<file path="config.mk">
export PLATFORM = ihp-sg13g2
export DESIGN_NAME = inst_rom_arbiter
export DESIGN_NICKNAME = d
export VERILOG_FILES = /design/src/rtl/inst_rom_arbiter.sv
export SDC_FILE = /design/constraint.sdc
export NUM_CORES = 1
export LEC_CHECK = 0
export ABC_AREA = 1
export BUFFER_PORTS_ARGS = -buffer_cell sg13g2_buf_2
export CAP_MARGIN = 20
export CORE_ASPECT_RATIO = 2
export CORE_MARGIN = 25
export CORE_UTILIZATION = 45
export DETAILED_ROUTE_END_ITERATION = 6
export MAX_ROUTING_LAYER = Metal4
export PLACE_DENSITY = 0.88
export SLEW_MARGIN = 15
export SYNTH_ARGS = -nofsm -noshare
export SYNTH_HDL_FRONTEND = slang
export SYNTH_SLANG_ARGS = --single-unit
</file>
<file path="constraint.sdc">
create_clock -name clk -period 3.1 [get_ports clk]
set_clock_uncertainty 0.1 [all_clocks]
set_input_delay 0.465 -clock clk [delete_from_list [all_inputs] [get_ports clk]]
set_output_delay 0.465 -clock clk [all_outputs]
set_load 0.01 [all_outputs]
</file>
<file path="src/rtl/inst_rom_arbiter.sv">
// inst_rom_arbiter: shares the single combinational instruction-ROM read port
// between the IF-stage fetch path and a registered debug read port.
//
// Build option: ROM_ARB_STARVE_GUARD_EN
//   defined   -> after MAX_FETCH_RUN consecutive fetch wins with debug pending,
//                debug is forced in and fetch stalls for that one cycle.
//   undefined -> strict fetch priority; debug is served only when fetch is idle.
//
// Ports:
//   clk, rst            clock, synchronous active-high reset
//   fetch_ce_i/addr_i   fetch request and byte address
//   fetch_inst_o        fetch instruction (combinational, grant cycle)
//   stallreq_fetch_o    fetch requested but not granted (combinational)
//   dbg_req_i/addr_i    debug read request (held until ack) and byte address
//   dbg_ack_o           one-cycle pulse, dbg_inst_o/dbg_err_o valid
//   dbg_inst_o/err_o    registered debug read data / address error
//   rom_ce_o/addr_o     ROM chip enable and byte address (combinational)
//   rom_inst_i          ROM read data (combinational)
module inst_rom_arbiter #(
  parameter int unsigned MAX_FETCH_RUN = 8,
  parameter int unsigned ROM_WORDS     = 131071
) (
  input  logic        clk,
  input  logic        rst,
  input  logic        fetch_ce_i,
  input  logic [31:0] fetch_addr_i,
  output logic [31:0] fetch_inst_o,
  output logic        stallreq_fetch_o,
  input  logic        dbg_req_i,
  input  logic [31:0] dbg_addr_i,
  output logic        dbg_ack_o,
  output logic [31:0] dbg_inst_o,
  output logic        dbg_err_o,
  output logic        rom_ce_o,
  output logic [31:0] rom_addr_o,
  input  logic [31:0] rom_inst_i
);

  localparam int unsigned WordIdxW = 30;
  localparam logic [WordIdxW-1:0] RomWordsW = WordIdxW'(ROM_WORDS);

  // Elaboration-time range check of the run limit (4-bit counter).
  if (MAX_FETCH_RUN < 1 || MAX_FETCH_RUN > 15) begin : g_bad_max_fetch_run
    $error("inst_rom_arbiter: MAX_FETCH_RUN must be in 1..15");
  end

  typedef enum logic {
    IDLE = 1'b0,
    RESP = 1'b1
  } state_e;

  state_e      state_q, state_d;
  logic        dbg_grant, fetch_grant, addr_ok, force_dbg;
  logic        dbg_ack_q, dbg_ack_d;
  logic [31:0] dbg_inst_q, dbg_inst_d;
  logic        dbg_err_q, dbg_err_d;

`ifdef ROM_ARB_STARVE_GUARD_EN
  localparam int unsigned RunW = 4;
  localparam logic [RunW-1:0] RunMax = RunW'(MAX_FETCH_RUN);

  logic [RunW-1:0] run_cnt_q, run_cnt_d;

  assign force_dbg = (run_cnt_q == RunMax);

  // Count fetch wins while debug waits; clear once debug is served or gone.
  always_comb begin
    run_cnt_d = run_cnt_q;
    if (!dbg_req_i || dbg_grant) begin
      run_cnt_d = '0;
    end else if (fetch_grant && (state_q == IDLE) && (run_cnt_q != RunMax)) begin
      run_cnt_d = run_cnt_q + RunW'(1);
    end
  end

  always_ff @(posedge clk) begin
    if (rst) begin
      run_cnt_q <= '0;
    end else begin
      run_cnt_q <= run_cnt_d;
    end
  end
`else
  assign force_dbg = 1'b0;
`endif

  // Word-aligned and inside the ROM.
  assign addr_ok = (dbg_addr_i[1:0] == 2'b00) && (dbg_addr_i[31:2] < RomWordsW);

  // Grant, ROM port muxing and next state; reset forces everything idle.
  always_comb begin
    state_d          = state_q;
    dbg_grant        = 1'b0;
    fetch_grant      = 1'b0;
    rom_ce_o         = 1'b0;
    rom_addr_o       = '0;
    fetch_inst_o     = '0;
    stallreq_fetch_o = 1'b0;
    dbg_ack_d        = 1'b0;
    dbg_inst_d       = dbg_inst_q;
    dbg_err_d        = dbg_err_q;

    if (!rst) begin
      if ((state_q == IDLE) && dbg_req_i && (!fetch_ce_i || force_dbg)) begin
        dbg_grant = 1'b1;
      end else if (fetch_ce_i) begin
        fetch_grant = 1'b1;
      end

      if (fetch_grant) begin
        rom_ce_o     = 1'b1;
        rom_addr_o   = fetch_addr_i;
        fetch_inst_o = rom_inst_i;
      end

      if (dbg_grant) begin
`ifdef ROM_ARB_STARVE_GUARD_EN
        stallreq_fetch_o = fetch_ce_i;
`endif
        dbg_ack_d = 1'b1;
        if (addr_ok) begin
          rom_ce_o   = 1'b1;
          rom_addr_o = dbg_addr_i;
          dbg_inst_d = rom_inst_i;
          dbg_err_d  = 1'b0;
        end else begin
          dbg_inst_d = '0;
          dbg_err_d  = 1'b1;
        end
      end

      unique case (state_q)
        IDLE:    if (dbg_grant) state_d = RESP;
        RESP:    state_d = IDLE;
        default: state_d = IDLE;
      endcase
    end
  end

  always_ff @(posedge clk) begin
    if (rst) begin
      state_q    <= IDLE;
      dbg_ack_q  <= 1'b0;
      dbg_inst_q <= '0;
      dbg_err_q  <= 1'b0;
    end else begin
      state_q    <= state_d;
      dbg_ack_q  <= dbg_ack_d;
      dbg_inst_q <= dbg_inst_d;
      dbg_err_q  <= dbg_err_d;
    end
  end

  assign dbg_ack_o  = dbg_ack_q;
  assign dbg_inst_o = dbg_inst_q;
  assign dbg_err_o  = dbg_err_q;

endmodule

</file>
==> After elaboration in Yosys (flattened, before gate mapping) <==
Cells that the tools add are included.
{ "totals": {"out_inout_bits": 100, "word_cells": 30, "in_bits": 100, "reg_bits": 35} }
{ "classes": {"mux": 19, "magnitude_cmp": 1, "n_bitwise": 1, "reduce_logical": 5} }
{ "ops": {"columns": ["operator", "n"], "rows": [
  ["32-bit 2-to-1 mux", 7],
  ["30-bit by 17-bit < comparator with 1-bit output (second input constant)", 1],
  ["1-bit 2-to-1 mux", 11],
  ["1-bit logical AND", 3],
  ["2-bit logical NOT", 1],
  ["1-bit one-hot mux with 2 select lines", 1],
  ["1-bit logical NOT", 1],
  ["1-bit inverter", 1]
]} }

==> Longest topological paths before layout <==
Gate-level depths: netlist of run 1.
{ "depth": {"ltp_word": 9, "mapped_depth": 8, "mapped_depth_nobuf": 7} }

==> Least setup slack after synthesis of run 1 <==
No wires, ideal clock.
{ "synth_timing": {"path_type": "input to output", "start": "in dbg_addr_i[25]", "end": "out rom_addr_o[11]", "arrival_time_ns": 1.149, "path_slack_ns": 1.386, "required_time_ns": 2.535, "path_stages": 8, "cell_sequence": "nor2_2 > nand2b_2 > nor2_1 > nand3_1 > nor2_2 > buf_8 > nand3_1 > nand2_1"} }
{ "synth_between": {"elab_chain_cells": 5} }
{ "synth_lines": {"columns": ["item", "line", "rtl"], "rows": [
  ["from (decl)", "30", "input logic [31:0] dbg_addr_i,"],
  ["30-bit by 17-bit < comparator with 1-bit output", "88", "assign addr_ok = (dbg_addr_i[1:0] == 2'b00) && (dbg_addr_i[31:2] < RomWordsW);"],
  ["1-bit logical AND", "88", null],
  ["32-bit 2-to-1 mux", "121", "if (addr_ok) begin"],
  ["32-bit 2-to-1 mux", "116", "if (dbg_grant) begin"],
  ["32-bit 2-to-1 mux", "103", "if (!rst) begin"],
  ["to (decl)", "35", "output logic [31:0] rom_addr_o,"]
]} }
Every way passes these cells.

==> Final worst setup path of run 1 <==
{ "layout_timing": {"start": "in dbg_addr_i[0]", "end": "out rom_addr_o[12]"} }
{ "layout_between": {"elab_chain_cells": 5} }
{ "layout_lines": {"columns": ["item", "line"], "rows": [
  ["2-bit logical NOT", "88"],
  ["1-bit logical AND", "88"],
  ["32-bit 2-to-1 mux", "121"],
  ["32-bit 2-to-1 mux", "116"],
  ["32-bit 2-to-1 mux", "103"]
]} }
Every way passes these cells.

==> impl_metrics.env, run 1 <==
export IMPL_synthCells=297
export IMPL_cts_setup_buffers=0
export IMPL_antenna_cells=0
export IMPL_worst_hold_slack_ns=0.2005
export IMPL_synth_seq_cells=35
export IMPL_ir_drop_uv=4649
export IMPL_path_max_fanout=7
export IMPL_synth_cell_types=17
export IMPL_row_count=34
export IMPL_gp_congestion=0.7359
export IMPL_die_area_um2=21350
export IMPL_grt_max_degree=9
export IMPL_grt_pass1_vias=2762
export IMPL_ys_seq_area_share_pct=42.99
export IMPL_min_period_ns=2.058
export IMPL_htree_levels=3
export IMPL_setup_viol_count_final=0
export IMPL_yosysWarningCount=1
export IMPL_dp_hpwl_um=13060
export IMPL_synthMostInstantiatedCell="nand3_1"
export IMPL_grt_use_total_pct=12.70
export IMPL_yosys_top_cells_area="dfrbpq_1, nand3_1, nand2_1, nor2b_1, buf_8"
export IMPL_drv_fanout=0
export IMPL_syn_area_per_cell_um2=13.43
export IMPL_cts_tree="done"
export IMPL_yosys_area_top_type="dfrbpq_1"
export IMPL_cts_buffers_inserted=9
export IMPL_vias=2796
export IMPL_antenna_found_initial=0
export IMPL_power_density_nw_per_um2=157.7
export IMPL_slew_violations=0
export IMPL_ant_nets=0
export IMPL_gr_total_overflow=0
export IMPL_drc=0
export IMPL_synth_top_area_share_pct=42.99
export IMPL_wl_per_cell_um=26.30
export IMPL_cts_root_buf="buf_4"
export IMPL_taps=0
export IMPL_drt_iter0_drc=193
export IMPL_setup_tns_ns=0
export IMPL_final_hold_viol_count=0
export IMPL_nets=651
export IMPL_p_leak_nw=178.6
export IMPL_clock_latency_ns=0.21
export IMPL_synth_area_um2=3988
export IMPL_die_h_um=183.1
export IMPL_finalCritPeriodShare_pct=66.39
export IMPL_die_w_um=116.6
export IMPL_outcome="completed"
export IMPL_critPathRequiredTime_ns=2.53
export IMPL_dr_pass1_iters=4
export IMPL_initial_core_util_pct=47.19
export IMPL_max_freq_mhz=485.9
export IMPL_worstPathArrival_ns=1.49
export IMPL_synthTopCellsByCount="nand3_1, nand2_1, nor2b_1, dfrbpq_1, buf_1"
export IMPL_via_per_inst=5.047
export IMPL_routed_wirelength_um=14570
export IMPL_critical_path_class="in2out"
export IMPL_ys_flop_type="dfrbpq_1"
export IMPL_cts_num_sinks=35
export IMPL_numPortBuffers=198
export IMPL_endpoint_kind="output pin"
export IMPL_tightest_slew_ns=0.1797
export IMPL_ctsHoldBuffers=0
export IMPL_grt_first_pass_wirelength_um=20890
export IMPL_cts_resized=0
export IMPL_cts_clk_slew_worst_paths_ns=0.04
export IMPL_maxCapViolCount=0
export IMPL_clockBufferDepth=2
export IMPL_io_pins=200
export IMPL_cp_start_kind="input pin"
export IMPL_maxSlewHeadroom_pct=92.83
export IMPL_hold_class="reg2reg"
export IMPL_rsz0062_at_grt="false"
export IMPL_layout_drive_gt1_share_pct=38.99
export IMPL_syn_to_final_growth_pct=54.78
export IMPL_fp_coreArea_um2=8451
[worst max-delay path, cell delays in order]
cell	delay (ns)
buf_2	0.06
nor2_2	0.05
nand2_1	0.06
nor2_1	0.06
nand3_1	0.10
nor2_2	0.11
buf_1	0.16
buf_1	0.17
nand3_1	0.11
nand2_1	0.05
buf_2	0.09
[area by class of cell]
| cell class | count | area [µm²] |
|---|---|---|
| tie cells | 36 | 261.3 |
| inverters | 5 | 27.22 |
| repair buffers | 233 | 2050 |
| fillers | 449 | 2279 |
| flip-flops and latches | 35 | 1715 |
| multi-input cells | 231 | 1961 |
| clock buffers | 9 | 130.6 |
| clock inverters | 5 | 27.22 |
[registers in the layout, indices dropped and copies added (netlist names)]
register    flops
state_q         1
dbg_err_o       1
dbg_inst_o     32
dbg_ack_o       1
[final timing paths]
kind	depth (start not counted)	startpoint	end	slack, ns
worst max-delay path	11	dbg_addr_i[0]	rom_addr_o[12]	1.04
worst max register to register	8	state_q	dbg_inst_o[1]	1.66
worst min register to register	2	dbg_inst_o[10]	dbg_inst_o[10]	0.20
worst min-delay path	2	dbg_inst_o[10]	dbg_inst_o[10]	0.20
[metrics by stage]
stage,instances,total power [mW],utilization [%],area [µm²],setup WS [ns]
floorplan,331,0.6766,-,4235,1.386
global placement,540,0.7560,71.17,6015,1.104
detailed placement,540,0.7593,71.17,6015,1.044
CTS,554,0.9751,73.04,6173,1.042
global route,554,1.007,73.04,6173,0.9256
finish,554,0.9731,73.04,6173,1.042
[cells in the final DEF (no fill, tap or decap), types with 7 or more instances in the layout]
cell type and count:
buf_1 35, buf_2 198, nand2_1 79, nor2_1 9, inv_1 10, nor2b_1 49
nand3_1 83, tiehi 35, nor2_2 7, dfrbpq_1 35, buf_4 9
[routing by layer]
| metal | vias up | GRT usage, % | routed length (µm) |
|---|---|---|---|
| Metal1 | 1462 | - | - |
| Metal2 | 1257 | 24.85 | 8114 |
| Metal3 | 77 | 12.88 | 5847 |
| Metal4 | 0 | 0.3272 | 606 |
| Metal5 | - | - | 0 |
[logic make-up after synthesis]
logic type | Yosys count | share of synthesized area (%)
and+or+nand+nor | 230 | 48.95
DFF | 35 | 42.99
buffers and inverters | 29 | 7.461
other | 2 | 0.3640
AOI/OAI and AO/OA | 1 | 0.2275
[power breakdown]
group | internal (mW) | switching (mW) | total (mW)
sequential | 0.611 | 0.000447 | 0.612
clock | 0.111 | 0.109 | 0.220
combinational | 0.0715 | 0.0695 | 0.141
(Power assumes the default switching activity.)
==> run 2: changes to the inputs <==
--- a/config.mk
+++ b/config.mk
@@ -10,10 +10,10 @@
 export CAP_MARGIN = 20
 export CORE_ASPECT_RATIO = 2
 export CORE_MARGIN = 25
-export CORE_UTILIZATION = 45
+export CORE_UTILIZATION = 42
 export DETAILED_ROUTE_END_ITERATION = 6
 export MAX_ROUTING_LAYER = Metal4
-export PLACE_DENSITY = 0.88
+export PLACE_DENSITY = 0.83
 export SLEW_MARGIN = 15
 export SYNTH_ARGS = -nofsm -noshare
 export SYNTH_HDL_FRONTEND = slang
==> constraint.sdc (replaced) <==
create_clock -name clk -period 2 [get_ports clk]
set_clock_uncertainty 0.1 [all_clocks]
set_input_delay 0.3 -clock clk [delete_from_list [all_inputs] [get_ports clk]]
set_output_delay 0.3 -clock clk [all_outputs]
set_load 0.01 [all_outputs]
==> run 2 against run 1 <==
Against the previous run: final cell count stayed put; sequential power is 55% higher; hold slack worse by 0.068 ns; register-to-register slack worse by 1.1 ns; clock power is 53% higher; worst setup slack worse by 0.73 ns; critical endpoint is now rom_addr_o[15]; highest routed layer unchanged.
==> impl_metrics.env, run 2 (same netlist as run 1, synthesis figures left out) <==
export IMPL_outcome="completed"
export IMPL_ctsHoldBuffers=0
export IMPL_fillerInstances=541
export IMPL_cts_setup_buffers=0
export IMPL_maxCapViolCount=0
export IMPL_crit_buf_inv=2
export IMPL_dr_wl_metal3_um=5613
export IMPL_nets=651
export IMPL_maxSlewHeadroom_pct=93.43
export IMPL_r2r_setup_slack_ns=0.56
export IMPL_htree_levels=3
export IMPL_endpoint="rom_addr_o[15]"
export IMPL_setup_slack_ns=0.3150
export IMPL_grt_first_pass_wirelength_um=20440
export IMPL_slew_violations=0
export IMPL_die_w_um=118.9
export IMPL_drv_fanout=0
export IMPL_final_area_um2=6182
export IMPL_wl_per_cell_um=26.38
export IMPL_seqPwrFrac_pct=63.1
export IMPL_ant_nets=0
export IMPL_p_sw_mw=0.2727
export IMPL_clock_latency_ns=0.21
export IMPL_worstPathArrival_ns=1.28
export IMPL_finalCritPeriodShare_pct=84.25
export IMPL_drt_iter0_drc=160
export IMPL_routed_wirelength_um=14620
export IMPL_layout_drive_gt1_share_pct=39.35
export IMPL_wl_metal4_um=349
export IMPL_pre_cts_ws_ns=0.3350
export IMPL_initial_core_util_pct=43.00
export IMPL_numPortBuffers=198
export IMPL_cp_slowest_cell="buf_1"
export IMPL_cts_num_sinks=35
export IMPL_cp_num_cells=7
export IMPL_cts_tree="done"
export IMPL_grt_use_total_pct=12.10
export IMPL_wl_metal2_um=8653
export IMPL_gr_total_overflow=0
export IMPL_syn_to_final_growth_pct=55.00
export IMPL_critPathRequiredTime_ns=1.60
export IMPL_fp_coreArea_um2=9275
export IMPL_die_h_um=187.8
export IMPL_min_period_ns=1.685
export IMPL_cp_start_kind="flop"
export IMPL_gp_congestion=0.8074
export IMPL_cts_resized=0
export IMPL_final_common_cell="buf_2"
export IMPL_io_pins=200
export IMPL_largest_reg_flops=32
export IMPL_grt_pass1_vias=2605
export IMPL_power_density_nw_per_um2=243.4
export IMPL_place_area_um2=6024
export IMPL_cpMostUsedCell="nand3_1"
export IMPL_die_area_um2=22330
export IMPL_crit_chain="nor3_2, nand3_1, nor2_2, buf_1, nand3_1, nand2_1, buf_2"
export IMPL_swShare_pct=18.12
export IMPL_timing_critical_path_from="state_q"
export IMPL_grt_max_degree=9
export IMPL_cts_buffers_inserted=9
export IMPL_p_leak_nw=222.3
export IMPL_final_cell_mix="buf_2, nand3_1, nand2_1, nor2b_1"
export IMPL_cts_root_buf="buf_4"
export IMPL_dr_pass1_iters=4
export IMPL_dp_hpwl_um=13250
export IMPL_whs_path_depth=2
export IMPL_path_max_fanout=8
export IMPL_taps=0
export IMPL_combPwrFrac_pct=14.6
export IMPL_via_per_inst=4.912
export IMPL_ir_drop_uv=3200
export IMPL_final_hold_viol_count=0
export IMPL_antenna_cells=0
export IMPL_tightest_slew_ns=0.1647
export IMPL_hold_class="in2reg"
export IMPL_drc=0
export IMPL_clockBufferDepth=2
export IMPL_cts_clk_slew_worst_paths_ns=0.04
export IMPL_max_freq_mhz=593.5
export IMPL_max_stage_delay_ns=0.20
export IMPL_row_count=36
export IMPL_p_clk_share_pct=22.3
export IMPL_rsz0062_at_grt="false"
export IMPL_vias=2721
export IMPL_p_int_mw=1.232
export IMPL_setup_tns_ns=0
export IMPL_regToRegEndpoint="dbg_inst_o[28]"
export IMPL_r2r_cells=8
export IMPL_antenna_found_initial=0
export IMPL_r2r_start="state_q"
export IMPL_endpoint_kind="output pin"
export IMPL_critical_path_class="reg2out"
export IMPL_setup_viol_count_final=0
export IMPL_crit_family="simple AND/OR/NAND/NOR gates"
-- run 2: per-stage QoR --
step / util [%] / std cells / power [mW] / hold slack [ns]
detailed placement: 64.95 / 540 / 1.178 / 0.1911
CTS: 66.65 / 554 / 1.511 / 0.1248
global placement: 64.95 / 540 / 1.173 / 0.1862
finish: 66.65 / 554 / 1.505 / 0.1326
global route: 66.65 / 554 / 1.558 / 0.1150
floorplan: - / 331 / 1.049 / 0.2026
-- run 2: final cells by class --
cell class	count	area [µm²]	area share (%)
Clock inverter	5	27.22	0.4403
Inverter	5	27.22	0.4403
Multi-Input combinational cell	231	1961	31.73
Timing Repair Buffer	233	2059	33.31
Clock buffer	9	130.6	2.113
Tie cell	36	261.3	4.227
Sequential cell	35	1715	27.74
-- run 2: worst reg2reg max path, delay by kind of cell (launching register included) --
family / cells / stage delay (ns)
AND/OR/NAND/NOR: 5 / 0.60
buffers and inverters: 3 / 0.47
flip-flops: 1 / 0.18
-- run 2: metal layers --
metal / vias to the layer above / part of all wire [%] / global-route usage, %
Metal1: 1462 / - / -
Metal4: 0 / 2.4 / 0.2891
Metal3: 44 / 38 / 11.56
Metal5: - / 0 / -
Metal2: 1215 / 59 / 24.59
-- run 2: worst min path at each step --
stage,from,end,slack [ns]
after global routing,rst,state_q,0.11
after CTS,rst,state_q,0.12
after floorplan,dbg_inst_o[0],dbg_inst_o[0],0.20
final,rst,state_q,0.13
after global placement,dbg_inst_o[31],dbg_inst_o[31],0.19
after detailed placement,dbg_inst_o[9],dbg_inst_o[9],0.19
-- run 2: power groups by stage --
stage	clock, mW	combinational, mW	sequential [mW]
5_1_grt	0.372	0.238	0.948
3_3_place_gp	0	0.213	0.960
3_5_place_dp	0	0.218	0.960
2_1_floorplan	0	0.0882	0.960
4_1_cts	0.343	0.219	0.949
6_report	0.336	0.220	0.949
==> run 3: changes to the inputs <==
--- a/config.mk
+++ b/config.mk
@@ -5,15 +5,15 @@
 export SDC_FILE = /design/constraint.sdc
 export NUM_CORES = 1
 export LEC_CHECK = 0
-export ABC_AREA = 1
+export ABC_AREA = 0
 export BUFFER_PORTS_ARGS = -buffer_cell sg13g2_buf_2
 export CAP_MARGIN = 20
 export CORE_ASPECT_RATIO = 2
 export CORE_MARGIN = 25
-export CORE_UTILIZATION = 42
+export CORE_UTILIZATION = 39
 export DETAILED_ROUTE_END_ITERATION = 6
 export MAX_ROUTING_LAYER = Metal4
-export PLACE_DENSITY = 0.83
+export PLACE_DENSITY = 0.78
 export SLEW_MARGIN = 15
 export SYNTH_ARGS = -nofsm -noshare
 export SYNTH_HDL_FRONTEND = slang
==> constraint.sdc (replaced) <==
create_clock -name clk -period 1.4 [get_ports clk]
set_clock_uncertainty 0.1 [all_clocks]
set_input_delay 0.21 -clock clk [delete_from_list [all_inputs] [get_ports clk]]
set_output_delay 0.21 -clock clk [all_outputs]
set_load 0.01 [all_outputs]
==> run 3 against run 2 <==
Against the previous run: largest cell class unchanged; die area increased by 13%; critical path depth unchanged; the run now ends with setup timing unresolved; final cell count increased by 0.90%.
==> impl_metrics.env, run 3 <==
export IMPL_taps=0
export IMPL_maxSlewHeadroom_pct=92.85
export IMPL_final_hold_viol_count=0
export IMPL_worstPathArrival_ns=1.12
export IMPL_grt_use_total_pct=11.53
export IMPL_finalCritPeriodShare_pct=101.9
export IMPL_layout_drive_gt1_share_pct=42.75
export IMPL_dp_hpwl_um=13990
export IMPL_wl_per_cell_um=28.15
export IMPL_critPathRequiredTime_ns=1.09
export IMPL_violations="setup timing"
export IMPL_die_area_um2=25180
export IMPL_dr_pass1_iters=4
export IMPL_whs_path_depth=2
export IMPL_synth_cell_types=26
export IMPL_synth_seq_cells=35
export IMPL_multi_input_area_um2=2028
export IMPL_synth_top_area_share_pct=38.67
export IMPL_maxCapViolCount=0
export IMPL_synthMostInstantiatedCell="nand4_1"
export IMPL_synth_area_um2=4434
export IMPL_yosysWarningCount=1
export IMPL_endpoint_kind="output pin"
export IMPL_regArea_um2=1715
export IMPL_r2r_cells=8
export IMPL_htree_levels=3
export IMPL_drc=0
export IMPL_hold_end="state_q"
export IMPL_ys_flop_type="dfrbpq_1"
export IMPL_setup_viol_count_final=14
export IMPL_dr_wl_metal3_um=6434
export IMPL_antenna_cells=0
export IMPL_tightest_slew_ns=0.1793
export IMPL_via_per_inst=5.390
export IMPL_slew_violations=0
export IMPL_r2r_setup_slack_ns=0.12
export IMPL_final_area_um2=6717
export IMPL_hold_class="in2reg"
export IMPL_fp_coreArea_um2=11040
export IMPL_wl_metal2_um=8840
export IMPL_gp_congestion=0.7752
export IMPL_critical_path_class="in2out"
export IMPL_ys_seq_area_share_pct=38.67
export IMPL_grt_pass1_vias=2982
export IMPL_cts_buffers_inserted=9
export IMPL_syn_area_per_cell_um2=15.19
export IMPL_path_max_fanout=5
export IMPL_min_period_ns=1.427
export IMPL_cp_start_kind="input pin"
export IMPL_largest_reg_flops=32
export IMPL_drt_iter0_drc=203
export IMPL_yosys_area_top_type="dfrbpq_1"
export IMPL_grtUsagemetal2_pct=22.57
export IMPL_gr_total_overflow=0
export IMPL_initial_core_util_pct=40.17
export IMPL_numPortBuffers=198
export IMPL_place_area_um2=6403
export IMPL_vias=3013
export IMPL_use_metal3_pct=11.90
export IMPL_timing_critical_path_from="dbg_addr_i[21]"
export IMPL_ir_drop_uv=3418
export IMPL_die_w_um=125.4
export IMPL_drv_fanout=0
export IMPL_die_h_um=200.8
export IMPL_regToRegEndpoint="dbg_inst_o[29]"
export IMPL_final_common_cell="buf_2"
export IMPL_yosys_top_cells_area="dfrbpq_1, nand4_1, and2_1, o21ai_1, nand2_1"
export IMPL_ctsHoldBuffers=0
export IMPL_grt_max_degree=9
export IMPL_cts_num_sinks=35
export IMPL_rsz0062_at_grt="true"
export IMPL_synthCells=292
export IMPL_row_count=39
export IMPL_post_route_util_pct=60.85
export IMPL_io_pins=200
export IMPL_syn_to_final_growth_pct=51.47
export IMPL_clock_latency_ns=0.17
export IMPL_cts_tree="done"
export IMPL_synthTopCellsByCount="nand4_1, nand2_1, and2_1, o21ai_1, dfrbpq_1"
export IMPL_clockBufferDepth=2
export IMPL_setup_slack_ns=-0.02659
export IMPL_top_usage_layer="Metal2"
export IMPL_wl_metal4_um=460
export IMPL_grt_first_pass_wirelength_um=22180
export IMPL_final_cell_mix="buf_2, nand4_1, nand2_1, o21ai_1, and2_1"
export IMPL_p_leak_nw=322.3
export IMPL_cts_root_buf="buf_8"
export IMPL_cts_clk_slew_worst_paths_ns=0.03
export IMPL_min_from="rst"
export IMPL_antenna_found_initial=0
export IMPL_nets=656
export IMPL_power_density_nw_per_um2=360.3
export IMPL_r2r_start="state_q"
export IMPL_max_freq_mhz=701.0
export IMPL_routed_wirelength_um=15740
export IMPL_outcome="complete, but fails checks"
export IMPL_fillerInstances=599
export IMPL_grt_util_metal4_pct=0
export IMPL_ant_nets=0
## run 3: cell types whose count changed after synthesis, moves of 28 or more
cell and delta:
nand2_1 -28, and2_1 +49, nand3_1 -82, o21ai_1 +48, nor2b_1 -48, nand4_1 +52
## run 3: worst max path at each step
stage | to | depth (start not counted)
floorplan | rom_addr_o[2] | 6
global placement | rom_addr_o[10] | 7
detailed placement | rom_addr_o[10] | 7
CTS | rom_addr_o[11] | 7
global route | rom_addr_o[6] | 7
finish | rom_addr_o[8] | 7
## run 3: worst max-delay path, stage by stage
cell and delay, ns:
buf_16 0.06, nor4_2 0.13, and4_2 0.27, buf_2 0.12
nand4_1 0.10, o21ai_1 0.11, buf_2 0.11
## run 3: cells by family after synthesis
logic type / after synthesis / synth area share [%]
AO/OA/AOI/OAI: 52 / 10.84
buffers and inverters: 36 / 15.30
flip-flops: 35 / 38.67
other: 2 / 0.3273
AND/OR/NAND/NOR: 167 / 34.86
## run 3: area by class of cell
type	instances	area share, %
clock buffer	9	3.160
sequential	35	25.53
clock inverter	5	0.4052
timing repair buffer	253	36.66
tie	36	3.890
multi-input combinational	219	30.20
inverter	2	0.1621
## run 3: report_power, final
group	total [mW]	switching, mW	internal [mW]
sequential	1.36	0.00129	1.36
combinational	0.308	0.150	0.157
clock	0.752	0.270	0.481
## run 3: timing repair
item / in CTS / in global routing
gates resized for setup: 4 / 0
endpoints found under the hold margin: 0 / 0
cloned: 0 / 0
setup endpoints to repair: 18 / 19
pin swaps: 33 / 18
setup buffers: 3 / 0
## run 3: per-layer routing
metal   up-vias  share of wire [%]
Metal1     1549                  -
Metal2     1381                 56
Metal3       83                 41
Metal4        0                2.9
Metal5        -                  0
## run 3: stage by stage
| stage | instances | total power, mW | setup TNS, ns | hold slack [ns] | setup slack [ns] |
|---|---|---|---|---|---|
| after floorplan | 326 | 1.486 | 0 | 0.1658 | 0.1293 |
| after global placement | 542 | 1.662 | -0.5504 | 0.1715 | -0.04141 |
| after detailed placement | 542 | 1.669 | -0.7645 | 0.1765 | -0.04807 |
| after CTS | 559 | 2.437 | -0.05886 | 0.1001 | -0.01175 |
| after global routing | 559 | 2.505 | -1.693 | 0.1015 | -0.1180 |
| final | 559 | 2.420 | -0.1831 | 0.1015 | -0.02659 |
